File: config.mk
export PLATFORM = ihp-sg13g2
export DESIGN_NAME = mano_io_unit
export DESIGN_NICKNAME = d
export VERILOG_FILES = /design/src/rtl/mano_io_unit.sv
export SDC_FILE = /design/constraint.sdc
export NUM_CORES = 1
export LEC_CHECK = 0
export BUFFER_PORTS_ARGS = -buffer_cell sg13g2_buf_1
export CAP_MARGIN = 20
export CORE_UTILIZATION = 46
export DETAILED_ROUTE_END_ITERATION = 10
export PLACE_DENSITY_LB_ADDON = 0.15
export SETUP_SLACK_MARGIN = 0.05
export SLEW_MARGIN = 10
export SYNTH_ARGS = -nofsm -noshare
export SYNTH_HDL_FRONTEND = slang
export SYNTH_SLANG_ARGS = --single-unit
File: constraint.sdc
create_clock -name io_clock -period 2.5 [get_ports io_clock]
set_clock_uncertainty 0.2 [all_clocks]
set_input_delay 0.25 -clock io_clock [delete_from_list [all_inputs] [get_ports io_clock]]
set_output_delay 0.25 -clock io_clock [all_outputs]
set_load 0.05 [all_outputs]
File: src/rtl/mano_io_unit.sv
// Mano basic computer character I/O unit: INPR/OUTR, FGI/FGO, IEN, R.
// External flag strobes are synchronised and edge-detected before use.
module mano_io_unit #(
  parameter int CHAR_W = 8
) (
  input  logic              io_clock,
  input  logic              io_reset,
  input  logic              io_fgiset,
  input  logic [CHAR_W-1:0] io_inpr,
  input  logic              io_fgoset,
  output logic [CHAR_W-1:0] io_outr,
  output logic              io_outvalid,
  output logic              io_overrun,
  input  logic              cpu_inp,
  input  logic              cpu_out,
  input  logic [CHAR_W-1:0] cpu_ac_lo,
  input  logic              cpu_ski,
  input  logic              cpu_sko,
  input  logic              cpu_ion,
  input  logic              cpu_iof,
  input  logic              cpu_r_window,
  input  logic              cpu_int_ack,
  output logic [CHAR_W-1:0] cpu_inpr,
  output logic              cpu_skip,
  output logic              cpu_fgi,
  output logic              cpu_fgo,
  output logic              cpu_ien,
  output logic              cpu_r
);

  logic [2:0]        fgi_sync_q, fgo_sync_q;
  logic [CHAR_W-1:0] inpr_q, inpr_d;
  logic [CHAR_W-1:0] outr_q, outr_d;
  logic              fgi_q, fgi_d;
  logic              fgo_q, fgo_d;
  logic              ien_q, ien_d;
  logic              r_q, r_d;
  logic              ovr_q, ovr_d;
  logic              ev_in, ev_out;

  // [0],[1] synchronise; [2] remembers the previous level for edge detect
  assign ev_in  = fgi_sync_q[1] & ~fgi_sync_q[2];
  assign ev_out = fgo_sync_q[1] & ~fgo_sync_q[2];

  always_comb begin
    inpr_d = inpr_q;
    outr_d = outr_q;
    fgi_d  = fgi_q;
    fgo_d  = fgo_q;
    ien_d  = ien_q;
    r_d    = r_q;
    ovr_d  = ovr_q;

    if (ev_in) begin
      if (!fgi_q || cpu_inp) begin
        inpr_d = io_inpr;
        fgi_d  = 1'b1;
      end else begin
        ovr_d  = 1'b1;
      end
    end else if (cpu_inp) begin
      fgi_d = 1'b0;
    end

    if (cpu_out) begin
      outr_d = cpu_ac_lo;
      fgo_d  = 1'b0;
    end else if (ev_out) begin
      fgo_d  = 1'b1;
    end

    if (cpu_iof || cpu_int_ack) begin
      ien_d = 1'b0;
    end else if (cpu_ion) begin
      ien_d = 1'b1;
    end

    if (cpu_int_ack) begin
      r_d = 1'b0;
    end else if (cpu_r_window && ien_q && (fgi_q || fgo_q)) begin
      r_d = 1'b1;
    end
  end

  always_ff @(posedge io_clock or posedge io_reset) begin
    if (io_reset) begin
      fgi_sync_q <= '0;
      fgo_sync_q <= '0;
      inpr_q     <= '0;
      outr_q     <= '0;
      fgi_q      <= 1'b0;
      fgo_q      <= 1'b1;
      ien_q      <= 1'b0;
      r_q        <= 1'b0;
      ovr_q      <= 1'b0;
    end else begin
      fgi_sync_q <= {fgi_sync_q[1:0], io_fgiset};
      fgo_sync_q <= {fgo_sync_q[1:0], io_fgoset};
      inpr_q     <= inpr_d;
      outr_q     <= outr_d;
      fgi_q      <= fgi_d;
      fgo_q      <= fgo_d;
      ien_q      <= ien_d;
      r_q        <= r_d;
      ovr_q      <= ovr_d;
    end
  end

  assign io_outr     = outr_q;
  assign io_outvalid = ~fgo_q;
  assign io_overrun  = ovr_q;
  assign cpu_inpr    = inpr_q;
  assign cpu_skip    = (cpu_ski & fgi_q) | (cpu_sko & fgo_q);
  assign cpu_fgi     = fgi_q;
  assign cpu_fgo     = fgo_q;
  assign cpu_ien     = ien_q;
  assign cpu_r       = r_q;

endmodule

Word-level counts from Yosys, hierarchy flattened:

Cells that the tools add are included.

* register bits: 27
* output and inout port bits: 23
* logic and storage cells: 41

* equal/unequal tests: 1
* multiplexer cells: 9
* bitwise operators: 9
* reduce and logical (&&, ||, !) cells: 13

Operators with widths (count)
* 1-bit two-way mux: 9
* 2-bit nonzero test: 4
* 2-bit AND reduction: 3
* 1-bit bitwise AND: 4
* 1-bit NOT: 4
* 1-bit logical OR: 3
* 1-bit logical AND: 2
* 2-bit by 1-bit inequality test with 1-bit output, second input constant: 1
* 1-bit logical NOT: 1
* 1-bit bitwise OR: 1

Logic depth before layout (Yosys ltp):

Gate-level depths: netlist of the first run.

* depth in word-level cells: 4
* gate-level depth with buffers: 3
* depth with buffers taken out: 3

Worst setup path before layout of the first run:

No wires, ideal clock.

* path type: flip-flop to output port
* from: register fgo_q (netlist: cpu_fgo)
* to: output port cpu_skip
* arrival time: 857 ps
* path slack: 1193 ps
* cell stages (with the launch flop): 4
* cells stage by stage: dfrbpq_1 -> inv_1 -> a22oi_1 -> inv_1

* longest elaborated chain between the ends: 2

Ends and longest elaborated chain
* from (decl): RTL line 35 `logic fgo_q, fgo_d;`
* from (signal assigned): RTL line 102 `fgo_q <= fgo_d;`
* 1-bit bitwise AND: RTL line 113 `assign cpu_skip = (cpu_ski & fgi_q) | (cpu_sko & fgo_q);`
* 1-bit bitwise OR: RTL line 113
* to (decl): RTL line 24 `output logic cpu_skip,`

No other way between the ends.

Worst setup path after layout of the first run:

* from: input port cpu_int_ack
* to: register ien_q (netlist: cpu_ien)

* longest elaborated chain between the ends: 2

Ends and longest elaborated chain
* from (decl): RTL line 22 `input logic cpu_int_ack,`
* 1-bit logical OR *: RTL line 72 `if (cpu_iof || cpu_int_ack) begin`
* 1-bit two-way mux or 2-bit nonzero test (tied branches)
* to (signal assigned): RTL line 103 `ien_q <= ien_d;`
* to (decl): RTL line 36 `logic ien_q, ien_d;`

Mark *: on every way between the ends. The rest lies on a longest branch, timed or not.
A chain may end at the register's enable or synchronous reset.

==> parameters.txt, run 1 <==
Parameter                              Value

Power
  Power share of the clock group ... 13.8%
  Lkg Pwr ... 102 nW
  Switch share ... roughly 22%
  Cell Pwr Density ... slightly below 400 nW/um^2
  IR drop worst, VDD ... about 2700 uV
  Sequential Power Share ... 69.6%
  Net load switching power ... 0.198 mW
  Comb pwr share ... 16.6%
  Overall power consumption ... 0.909 mW
  Internal power ... just over 0.7 mW

Setup path
  Worst-path cell chain ... dlygate4sd3_1 > buf_1 > nor3_1 > dlygate4sd3_1
  Most frequent CP cell ... dlygate4sd3_1
  Crit path capture type ... register
  Stage delay of the slowest cell on the critical path ... 0.38 ns
  Highest fanout seen on the critical path ... 2
  WP data required ... 2.39 ns
  CP startpoint kind ... primary input
  Cell with the largest stage delay on the worst path ... dlygate4sd3_1
  Classification of the worst setup path ... in -> reg
  Endpoint arrival time on the critical path ... 1.18 ns

Drt
  Total detailed-routing wirelength ... 3240 um
  Post-route DRC violation count ... 0
  Via density per instance ... 5.08
  Detailed-router iteration count before antenna repair ... 4
  WL per Instance ... between 20 and 30 um
  Vias ... 640
  Count of antenna-violating nets left after detailed routing ... 0
  Number of DRC markers after the initial detailed-route iteration ... 25

Clocking
  Clock tree root driver cell ... buf_2
  Clock buffers created by TritonCTS ... 5
  Skew-Pair Late Insertion Delay ... roughly 0.20 ns
  H-tree levels ... 2
  Resize count post-CTS ... 0
  TritonCTS clock tree ... built
  Number of buffers on the longest clock path ... 2
  Number of buffers inserted by hold repair at cts ... 5
  Post-CTS repair timing setup buffer count ... 0
  Clock tree sinks ... 27
  Worst-path clk slew ... around 0.070 ns

GRT
  Global routing usage summed across all routing layers ... 5.22%
  Number of global-route vias before repair ... 708
  Metal3 track demand over resource in global routing ... 7.34%
  Global-route wire length before repair ... 5060 um
  Remaining global-route overflow ... 0
  Global routing Metal2 resource utilization ... 14.5%
  Maximum number of pins on one net before global-route repair ... 9
  GR Metal4 Demand/Resource ... 0%
  Global routing's busiest layer ... Metal2
  Number of antenna violations at the first check in global routing ... 0

Final layout
  Post-route non-filler standard cell count ... 126
  Area delta synth->final ... 28.9%
  Post-route cell area ... 2300 sq um
  Post-Route Utilization ... 61.5%
  Net total in the final layout ... roughly 160
  Antenna diode instance count ... 0
  Proportion of layout cells with a drive suffix above 1 ... 6.35%

STA
  Fmax ... 0.778 GHz
  Number of max-fanout violations in the final report ... 0
  Final Setup Violations ... 0
  Final critical delay including setup and external delays ... 1.29 ns
  Total negative slack ... 0 ns
  Transition time at the pin with the least slew margin ... 0.240 ns
  Worst path setup slack after routing ... between 1 and 1.5 ns
  Final hold vios ... 0
  RSZ-0062 raised after global routing ... no
  Minimum hold slack ... 0.00122 ns
  Fin. max-slew vios ... 0
  Worst rel slew slack ... 90.4%
  Portion of the clock cycle consumed by the worst path in the final layout ... between 50 and 60%

Yosys
  Net count after synthesis ... 90
  Sequential area share after synthesis ... roughly three quarters
  Synth warnings ... 1
  Primary FF master, synth ... dfrbpq_1
  Mean area per synthesized cell ... 28.8 sq um
  Register bit count reported by yosys ... 27
  Post-Synthesis Cell Area ... 1790 sq um
  Synth unique cells ... 16
  Syn Inst Count ... between 60 and 70

Floorplanning
  Core region area ... 3740 sq um
  Count of inserted tapcells ... 0
  Number of top-level pins ... 51
  Starting utilization of the core area ... 47.7%
  Die outline area ... 9470 sq um
  Vertical extent of the die ... 97.3 um
  Die X ... 97.3 um
  Number of standard-cell rows in the floorplan ... 16

Placement
  Final GP Congestion ... between 0.4 and 0.5
  Worst slack at placement ... about 1.4 ns
  Placed instance count ... 115
  Cell area after placement ... 2170 sq um
  Number of port buffers ... 50
  Post-DP HPWL ... 2600 um

Outcome
  Status ... complete, no violations

Hold path
  Hold Path Class ... reg -> reg

Job
  Number of maximum-capacitance constraint violations ... 0
final timing paths:
| check | start | to | slack [ns] | cells past startpoint |
|---|---|---|---|---|
| max | cpu_int_ack | cpu_ien$_DFFE_PP0P_ | 1.21 | 4 |
| min | fgo_sync_q[0]$_DFF_PP0_ | fgo_sync_q[1]$_DFF_PP0_ | 0.001 | 0 |
| max reg2reg | cpu_fgi$_DFFE_PP0P_ | cpu_inpr[3]$_DFFE_PP0P_ | 1.45 | 3 |
| min reg2reg | fgo_sync_q[0]$_DFF_PP0_ | fgo_sync_q[1]$_DFF_PP0_ | 0.001 | 0 |
| max in group asynchronous | io_reset | cpu_inpr[5]$_DFFE_PP0P_ | 1.62 | 3 |
| min in group asynchronous | io_reset | fgo_sync_q[2]$_DFF_PP0_ | 0.19 | 2 |
cell usage after synthesis, types with 2 or more instances:
library cell	instances	area, sq um
a21o_1	2	25.4
dfrbpq_1	27	1320
inv_1	4	21.8
mux2_1	16	290
nand2b_1	2	18.1
sequential cells by signal, indices dropped and copies added, names as in the netlist:
signal and cells:
cpu_inpr 8, io_outr 8, fgi_sync_q 3, fgo_sync_q 3, cpu_fgi 1, cpu_fgo 1, cpu_ien 1, cpu_r 1
io_overrun 1
cell families after synthesis:
| family | synth area share [%] |
|---|---|
| DFF | 74.0 |
| muxes | 16.2 |
| and+or+nand+nor | 5.08 |
| AOI/OAI and AO/OA | 3.04 |
| buffers and inverters | 1.62 |
layout make-up:
| cell class | count | area [sq um] |
|---|---|---|
| clock buffers | 5 | 45.4 |
| clock inverters | 1 | 5.44 |
| fillers | 196 | 1440 |
| inverters | 4 | 21.8 |
| multi-input cells | 30 | 435 |
| flip-flops and latches | 27 | 1320 |
| repair buffers | 59 | 474 |
cells in the final DEF, fill, tap and decap left out, types with 2 or more instances in the layout:
cell	count
dlygate4sd3_1	5
dfrbpq_1	27
inv_1	5
buf_2	5
a21o_1	2
nand2b_1	2
buf_1	54
mux2_1	16
critical path, delay by kind of cell:
kind | cells | cell delay, ns
simple gates | 1 | 0.10
buf+inv | 3 | 0.83
per-layer routing:
metal	up-vias	wire length, um	part of all wire [%]
Metal1	359	-	-
Metal2	277	1830	57
Metal3	4	1390	43
Metal4	0	11	0.34
Metal5	-	0	0
power by group through the flow:
stage / sequential, mW / combinational [mW] / clock (mW)
finish: 0.633 / 0.151 / 0.125
global route: 0.636 / 0.161 / 0.147
CTS: 0.634 / 0.154 / 0.129
detailed placement: 0.644 / 0.150 / 0
global placement: 0.644 / 0.148 / 0
floorplan: 0.711 / 0.0395 / 0
(Power assumes the default switching activity.)
==> inputs of run 2 (changes only) <==
--- a/config.mk
+++ b/config.mk
@@ -5,6 +5,7 @@
 export SDC_FILE = /design/constraint.sdc
 export NUM_CORES = 1
 export LEC_CHECK = 0
+export ABC_AREA = 1
 export BUFFER_PORTS_ARGS = -buffer_cell sg13g2_buf_1
 export CAP_MARGIN = 20
 export CORE_UTILIZATION = 46
==> constraint.sdc (replaced) <==
create_clock -name io_clock -period 1.3 [get_ports io_clock]
set_clock_uncertainty 0.2 [all_clocks]
set_input_delay 0.13 -clock io_clock [delete_from_list [all_inputs] [get_ports io_clock]]
set_output_delay 0.13 -clock io_clock [all_outputs]
set_load 0.05 [all_outputs]
==> run 2 against run 1 <==
Hold slack better by 0.0039 ns. Setup slack got worse by 1.1 ns. Register-to-register slack got worse by 1.3 ns. Sequential share of layout area down 8.1 points. Highest routed layer unchanged. Sequential power grew 93%. Global-route usage increased by 0.64 points.
==> parameters.txt, run 2 <==
Parameter                              Value

GRT
  Remaining global-route overflow ... 0 (unchanged)
  Number of antenna violations at the first check in global routing ... 0 (unchanged)
  Global routing usage summed across all routing layers ... 5.86% (+0.64 points)
  Global-route wire length before repair ... 6050 um (+20%)
  Maximum number of pins on one net before global-route repair ... 9 (unchanged)
  Number of global-route vias before repair ... 943 (+33%)

Setup path
  Buffering stage count on the worst path with inverters included ... 4 (+1)
  Highest fanout seen on the critical path ... 8 (+6)
  Largest delay contributor family on the critical path ... buffers and inverters
  Crit path capture type ... register
  Worst-path cell chain ... dlygate4sd3_1 > buf_1 > inv_1 > nand2_1 > nand2_2 > buf_1 > nand2_1 > nand2_1
  CP startpoint kind ... primary input
  Classification of the worst setup path ... in -> reg
  Most frequent CP cell ... nand2_1
  Stage delay of the slowest cell on the critical path ... 0.36 ns (-0.02 ns)
  Endpoint arrival time on the critical path ... 1.08 ns (-0.10 ns)
  Cell with the largest stage delay on the worst path ... dlygate4sd3_1
  WP data required ... 1.19 ns (-1.20 ns)

Placement
  Placed instance count ... 140 (+22%)
  Cell area after placement ... 2260 sq um (+4.0%)
  Final GP Congestion ... 0.510 (+3.9%)
  Number of port buffers ... 50 (unchanged)
  Worst slack at placement ... 0.288 ns (-1.10 ns)
  Post-DP HPWL ... 2700 um (+3.7%)

Floorplanning
  Core region area ... 3800 sq um (+1.6%)
  Die outline area ... 9720 sq um (+2.6%)
  Number of standard-cell rows in the floorplan ... 16 (unchanged)
  Number of top-level pins ... 51 (unchanged)
  Die X ... 98.6 um (+1.3%)
  Vertical extent of the die ... 98.6 um (+1.3%)
  Count of inserted tapcells ... 0 (unchanged)
  Starting utilization of the core area ... 48.9% (+1.2 points)

Yosys
  Primary FF master, synth ... dfrbpq_1
  Leading post-synthesis cells by cell area ... dfrbpq_1 (71%), nand2_1 (8.6%), mux2_1 (7.8%)
  Register bit count reported by yosys ... 27 (unchanged)
  Post-Synthesis Cell Area ... 1860 sq um (+4.1%)
  Synth warnings ... 1 (unchanged)
  Syn Inst Count ... 85 (+37%)
  Net count after synthesis ... 113 (+26%)
  Fraction of synthesized cell area taken by the top area cell type ... 71.1% (-2.9 points)
  Commonest cells post-synth ... dfrbpq_1 (27), nand2_1 (22), mux2_1 (8), nand3_1 (8), inv_1 (7)
  Library cell occupying the most area in the post-synthesis netlist ... dfrbpq_1
  Mean area per synthesized cell ... 21.9 sq um (-24%)
  Library cell with the highest instance count after synthesis ... dfrbpq_1
  Synth unique cells ... 15 (-1)
  Sequential area share after synthesis ... 71.1% (-2.9 points)

STA
  RSZ-0062 raised after global routing ... no
  Portion of the clock cycle consumed by the worst path in the final layout ... 91.6%
  Final Setup Violations ... 0 (unchanged)
  Worst path setup slack after routing ... 0.110 ns (-1.10 ns)
  Fmax ... 0.840 GHz
  Fin. max-slew vios ... 0 (unchanged)
  Transition time at the pin with the least slew margin ... 0.236 ns (-0.00398 ns)
  Worst rel slew slack ... 90.6% (+0.16 points)
  Final hold vios ... 0 (unchanged)
  Number of max-fanout violations in the final report ... 0 (unchanged)
  Final critical delay including setup and external delays ... 1.19 ns
  Total negative slack ... 0 ns (unchanged)

Drt
  WL per Instance ... 21.9 um (-15%)
  Post-route DRC violation count ... 0 (unchanged)
  Metal3 layer wire length in the routed design ... 1580 um (+13%)
  Highest signal layer in the routed design ... Metal4
  Via density per instance ... 5.01 (-1.3%)
  Detailed-router iteration count before antenna repair ... 5 (+1)
  Length of routed wiring on Metal2 ... 2110 um (+15%)
  Vias ... 847 (+32%)
  Count of antenna-violating nets left after detailed routing ... 0 (unchanged)
  Total length of routed Metal4 wires ... 7 um (-36%)
  Number of DRC markers after the initial detailed-route iteration ... 29 (+16%)
  Total detailed-routing wirelength ... 3690 um (+14%)

Final layout
  Net total in the final layout ... 198 (+28%)
  Post-route non-filler standard cell count ... 169 (+34%)
  Proportion of layout cells with a drive suffix above 1 ... 5.92% (-0.43 points)
  Antenna diode instance count ... 0 (unchanged)
  Commonest non-fill, non-tap cells in the layout ... buf_1 (55), dfrbpq_1 (27), dlygate4sd3_1 (23)
  Post-route cell area ... 2690 sq um (+17%)
  Area delta synth->final ... 44.4%
  Most frequent standard cell in the layout excluding fill and tap cells ... buf_1
  FILL cells ... 174 (-11%)

Clocking
  Clock tree root driver cell ... buf_2
  Clock tree sinks ... 27 (unchanged)
  Worst-path clk slew ... 0.07 ns (about the same)
  Number of buffers on the longest clock path ... 2 (unchanged)
  Number of buffers inserted by hold repair at cts ... 23 (+18)
  Skew-Pair Late Insertion Delay ... 0.20 ns (about the same)
  H-tree levels ... 2 (unchanged)
  Post-CTS repair timing setup buffer count ... 0 (unchanged)
  TritonCTS clock tree ... built
  Resize count post-CTS ... 0 (unchanged)
  Clock buffers created by TritonCTS ... 5 (unchanged)

Power
  Overall power consumption ... 1.77 mW (+95%)
  Cell Pwr Density ... 659 nW/um^2 (+67%)
  Lkg Pwr ... 90.4 nW (-11%)
  IR drop worst, VDD ... 3800 uV (+42%)

Job
  Number of maximum-capacitance constraint violations ... 0 (unchanged)

Outcome
  Status ... complete, no violations

Hold path
  Hold Path Class ... reg -> reg
==> run 2: changes by cell type after synthesis, sizes merged, moves of 2 or more <==
cell and delta:
nand2 +23, mux2 -8, nand3 +8, inv +4, nor2b -2
==> run 2: where the power goes <==
group	internal, mW	switching (mW)
logic	0.109	0.205
clock network	0.0797	0.156
registers	1.19	0.0274
total	1.38	0.388
==> run 2: kinds of logic after synthesis <==
family	share of synthesized area, %
simple gates	16.0
flops	71.1
buf+inv	3.41
mux	7.80
compound gates	1.66
==> run 2: layout make-up <==
class | instances | area (sq um) | share of cell area (%)
sequential | 27 | 1320 | 49.3
timing repair buffer | 80 | 793 | 29.5
multi-input combinational | 48 | 474 | 17.6
clock buffer | 5 | 45.4 | 1.69
inverter | 8 | 45.4 | 1.69
clock inverter | 1 | 5.44 | 0.203
==> run 2: final timing paths <==
path                                    startpoint                      end  slack [ns]  cells after the start
hold / removal             fgo_sync_q[0]$_DFF_PP0_  fgo_sync_q[1]$_DFF_PP0_       0.005                      0
setup reg to reg               cpu_fgi$_DFFE_PP0P_        cpu_r$_DFFE_PP0P_        0.19                      5
setup / recovery                           cpu_inp  cpu_inpr[7]$_DFFE_PP0P_        0.11                      8
hold reg to reg            fgo_sync_q[0]$_DFF_PP0_  fgo_sync_q[1]$_DFF_PP0_       0.005                      0
min in group asynchronous                 io_reset  fgi_sync_q[0]$_DFF_PP0_        0.03                      2
max in group asynchronous                 io_reset  cpu_inpr[7]$_DFFE_PP0P_        0.62                      3
==> run 2: stage by stage <==
| stage | hold slack, ns | util (%) |
|---|---|---|
| floorplan | -0.0378 | - |
| global placement | -0.0152 | 59.4 |
| detailed placement | -0.0158 | 59.4 |
| CTS | 0.00766 | 70.6 |
| global route | 0.0146 | 70.6 |
| finish | 0.00510 | 70.6 |
==> run 2: metal layers <==
metal,vias to the layer above,track usage [%]
Metal1,460,-
Metal3,4,8.66
Metal5,-,0
Metal4,0,0
Metal2,383,15.7
==> inputs of run 3 (changes only) <==
--- a/config.mk
+++ b/config.mk
@@ -10,6 +10,7 @@
 export CAP_MARGIN = 20
 export CORE_UTILIZATION = 46
 export DETAILED_ROUTE_END_ITERATION = 10
+export HOLD_SLACK_MARGIN = 0.15
 export PLACE_DENSITY_LB_ADDON = 0.15
 export SETUP_SLACK_MARGIN = 0.05
 export SLEW_MARGIN = 10
==> run 3 against run 2 <==
Largest power group unchanged. Die area unchanged. Critical endpoint is now cpu_inpr[0]$_DFFE_PP0P_. Maximum frequency increased by 0.19%. Clock-buffer cell count unchanged.
==> parameters.txt, run 3 (synthesized netlist as in run 2, its figures left out) <==
Parameter                              Value

Clocking
  TritonCTS clock tree ... built
  Clock buffers created by TritonCTS ... 5 (unchanged)
  Clock tree sinks ... 27 (unchanged)
  Post-CTS repair timing setup buffer count ... 0 (unchanged)
  H-tree levels ... 2 (unchanged)
  Clock tree root driver cell ... buf_2
  Worst-path clk slew ... 0.07 ns (about the same)
  Number of buffers on the longest clock path ... 2 (unchanged)
  Skew-Pair Late Insertion Delay ... 0.20 ns (about the same)

Final layout
  Net total in the final layout ... 223 (+13%)
  Most frequent standard cell in the layout excluding fill and tap cells ... buf_1
  Area delta synth->final ... 66.3%
  Antenna diode instance count ... 0 (unchanged)
  Post-route cell area ... 3090 sq um (+15%)
  Commonest non-fill, non-tap cells in the layout ... buf_1 (55), dlygate4sd3_1 (48), dfrbpq_1 (27)
  Proportion of layout cells with a drive suffix above 1 ... 5.15% (-0.76 points)

Setup path
  Critical Path Source ... cpu_fgi$_DFFE_PP0P_
  Crit path capture type ... register
  Largest delay contributor family on the critical path ... buffers and inverters
  Highest fanout seen on the critical path ... 5 (-3)
  Worst-path cell chain ... nand2_1 > nand3_1 > dlygate4sd3_1 > nand2_1
  Classification of the worst setup path ... reg -> reg
  CP startpoint kind ... register
  Stage delay of the slowest cell on the critical path ... 0.38 ns (+0.02 ns)
  Crit Reg-Reg Startpoint ... cpu_fgi$_DFFE_PP0P_
  Endpoint arrival time on the critical path ... 1.08 ns (about the same)
  Cell with the largest stage delay on the worst path ... dlygate4sd3_1
  Most frequent CP cell ... nand2_1
  Buffering stage count on the worst path with inverters included ... 1 (-3)
  WP data required ... 1.19 ns (about the same)

Drt
  Count of antenna-violating nets left after detailed routing ... 0 (unchanged)
  Total detailed-routing wirelength ... 4220 um (+14%)
  Number of DRC markers after the initial detailed-route iteration ... 35 (+21%)
  Post-route DRC violation count ... 0 (unchanged)
  Via density per instance ... 4.81 (-4.0%)
  Vias ... 933 (+10%)
  WL per Instance ... 21.7 um (-0.51%)
  Detailed-router iteration count before antenna repair ... 4 (-1)

GRT
  Global routing's busiest layer ... Metal2
  Global routing usage summed across all routing layers ... 6.71% (+0.85 points)
  Remaining global-route overflow ... 0 (unchanged)
  Maximum number of pins on one net before global-route repair ... 9 (unchanged)
  GR Metal4 Demand/Resource ... 0% (unchanged)
  Number of antenna violations at the first check in global routing ... 0 (unchanged)
  Metal3 track demand over resource in global routing ... 9.47% (+0.81 points)
  Global-route wire length before repair ... 6980 um (+15%)
  Number of global-route vias before repair ... 1065 (+13%)
  Global routing Metal2 resource utilization ... 18.6% (+2.9 points)

Floorplanning
  Core region area ... 3800 sq um (unchanged)
  Die X ... 98.6 um (unchanged)
  Count of inserted tapcells ... 0 (unchanged)
  Vertical extent of the die ... 98.6 um (unchanged)
  Number of standard-cell rows in the floorplan ... 16 (unchanged)
  Number of top-level pins ... 51 (unchanged)
  Starting utilization of the core area ... 48.9% (unchanged)
  Die outline area ... 9720 sq um (unchanged)

STA
  Final critical delay including setup and external delays ... 1.19 ns (-0.00230 ns)
  Fin. max-slew vios ... 0 (unchanged)
  Final hold vios ... 0 (unchanged)
  Total negative slack ... 0 ns (unchanged)
  Final Setup Violations ... 0 (unchanged)
  Fmax ... 0.842 GHz (+0.19%)
  Transition time at the pin with the least slew margin ... 0.232 ns (-0.00336 ns)
  Portion of the clock cycle consumed by the worst path in the final layout ... 91.4% (-0.18 points)
  Number of max-fanout violations in the final report ... 0 (unchanged)
  Worst rel slew slack ... 90.7% (+0.13 points)
  RSZ-0062 raised after global routing ... no

Placement
  Post-DP HPWL ... 2700 um (unchanged)
  Cell area after placement ... 2260 sq um (unchanged)
  Final GP Congestion ... 0.510 (unchanged)
  Number of port buffers ... 50 (unchanged)

Power
  IR drop worst, VDD ... 5910 uV (+56%)
  Lkg Pwr ... 74.7 nW (-17%)
  Cell Pwr Density ... 605 nW/um^2 (-8.3%)

Hold path
  Min-Delay Startpoint ... io_fgoset
  Hold Path Class ... in -> reg

Job
  Number of maximum-capacitance constraint violations ... 0 (unchanged)

Outcome
  Status ... complete, no violations
-- run 3: final timing paths --
check / to / slack, ns / depth (start not counted)
max: cpu_inpr[0]$_DFFE_PP0P_ / 0.11 / 4
min: fgo_sync_q[0]$_DFF_PP0_ / 0.17 / 2
max reg2reg: cpu_inpr[0]$_DFFE_PP0P_ / 0.11 / 4
min reg2reg: cpu_fgo$_DFFE_PP1P_ / 0.18 / 1
max in group asynchronous: cpu_inpr[2]$_DFFE_PP0P_ / 0.24 / 4
min in group asynchronous: fgi_sync_q[0]$_DFF_PP0_ / 0.40 / 3
-- run 3: routing by layer --
layer | routed length [um] | vias to the layer above | share of wire [%]
Metal1 | - | 510 | -
Metal2 | 2490 | 419 | 59
Metal3 | 1710 | 4 | 41
Metal4 | 20 | 0 | 0.47
Metal5 | 0 | - | 0
-- run 3: what timing repair did --
action | CTS | global route
hold endpoints to repair | 31 | 0
resized for setup | 0 | 0
hold buffers | 48 | 0
-- run 3: where the power goes --
| part | total (mW) | switching, mW | internal (mW) |
|---|---|---|---|
| combinational | 0.414 | 0.220 | 0.193 |
| sequential | 1.22 | 0.0245 | 1.19 |
| clock | 0.240 | 0.160 | 0.0798 |
| total | 1.87 | 0.405 | 1.47 |
-- run 3: final cells by class --
| type | instances | area, sq um |
|---|---|---|
| Clock inverter | 1 | 5.44 |
| Inverter | 8 | 45.4 |
| Multi-Input combinational cell | 48 | 474 |
| Timing Repair Buffer | 105 | 1200 |
| Clock buffer | 5 | 45.4 |
| Sequential cell | 27 | 1320 |
| Fill cell | 142 | 709 |
-- run 3: per-stage QoR --
stage | instances | setup slack (ns) | util [%] | power (mW) | hold WS, ns
2_1_floorplan | 85 | 0.211 | - | 1.43 | -0.0378
3_3_place_gp | 140 | 0.338 | 59.4 | 1.51 | -0.0152
3_5_place_dp | 140 | 0.288 | 59.4 | 1.51 | -0.0158
4_1_cts | 194 | 0.133 | 81.3 | 1.87 | 0.163
5_1_grt | 194 | 0.0517 | 81.3 | 1.93 | 0.161
6_report | 194 | 0.112 | 81.3 | 1.87 | 0.168
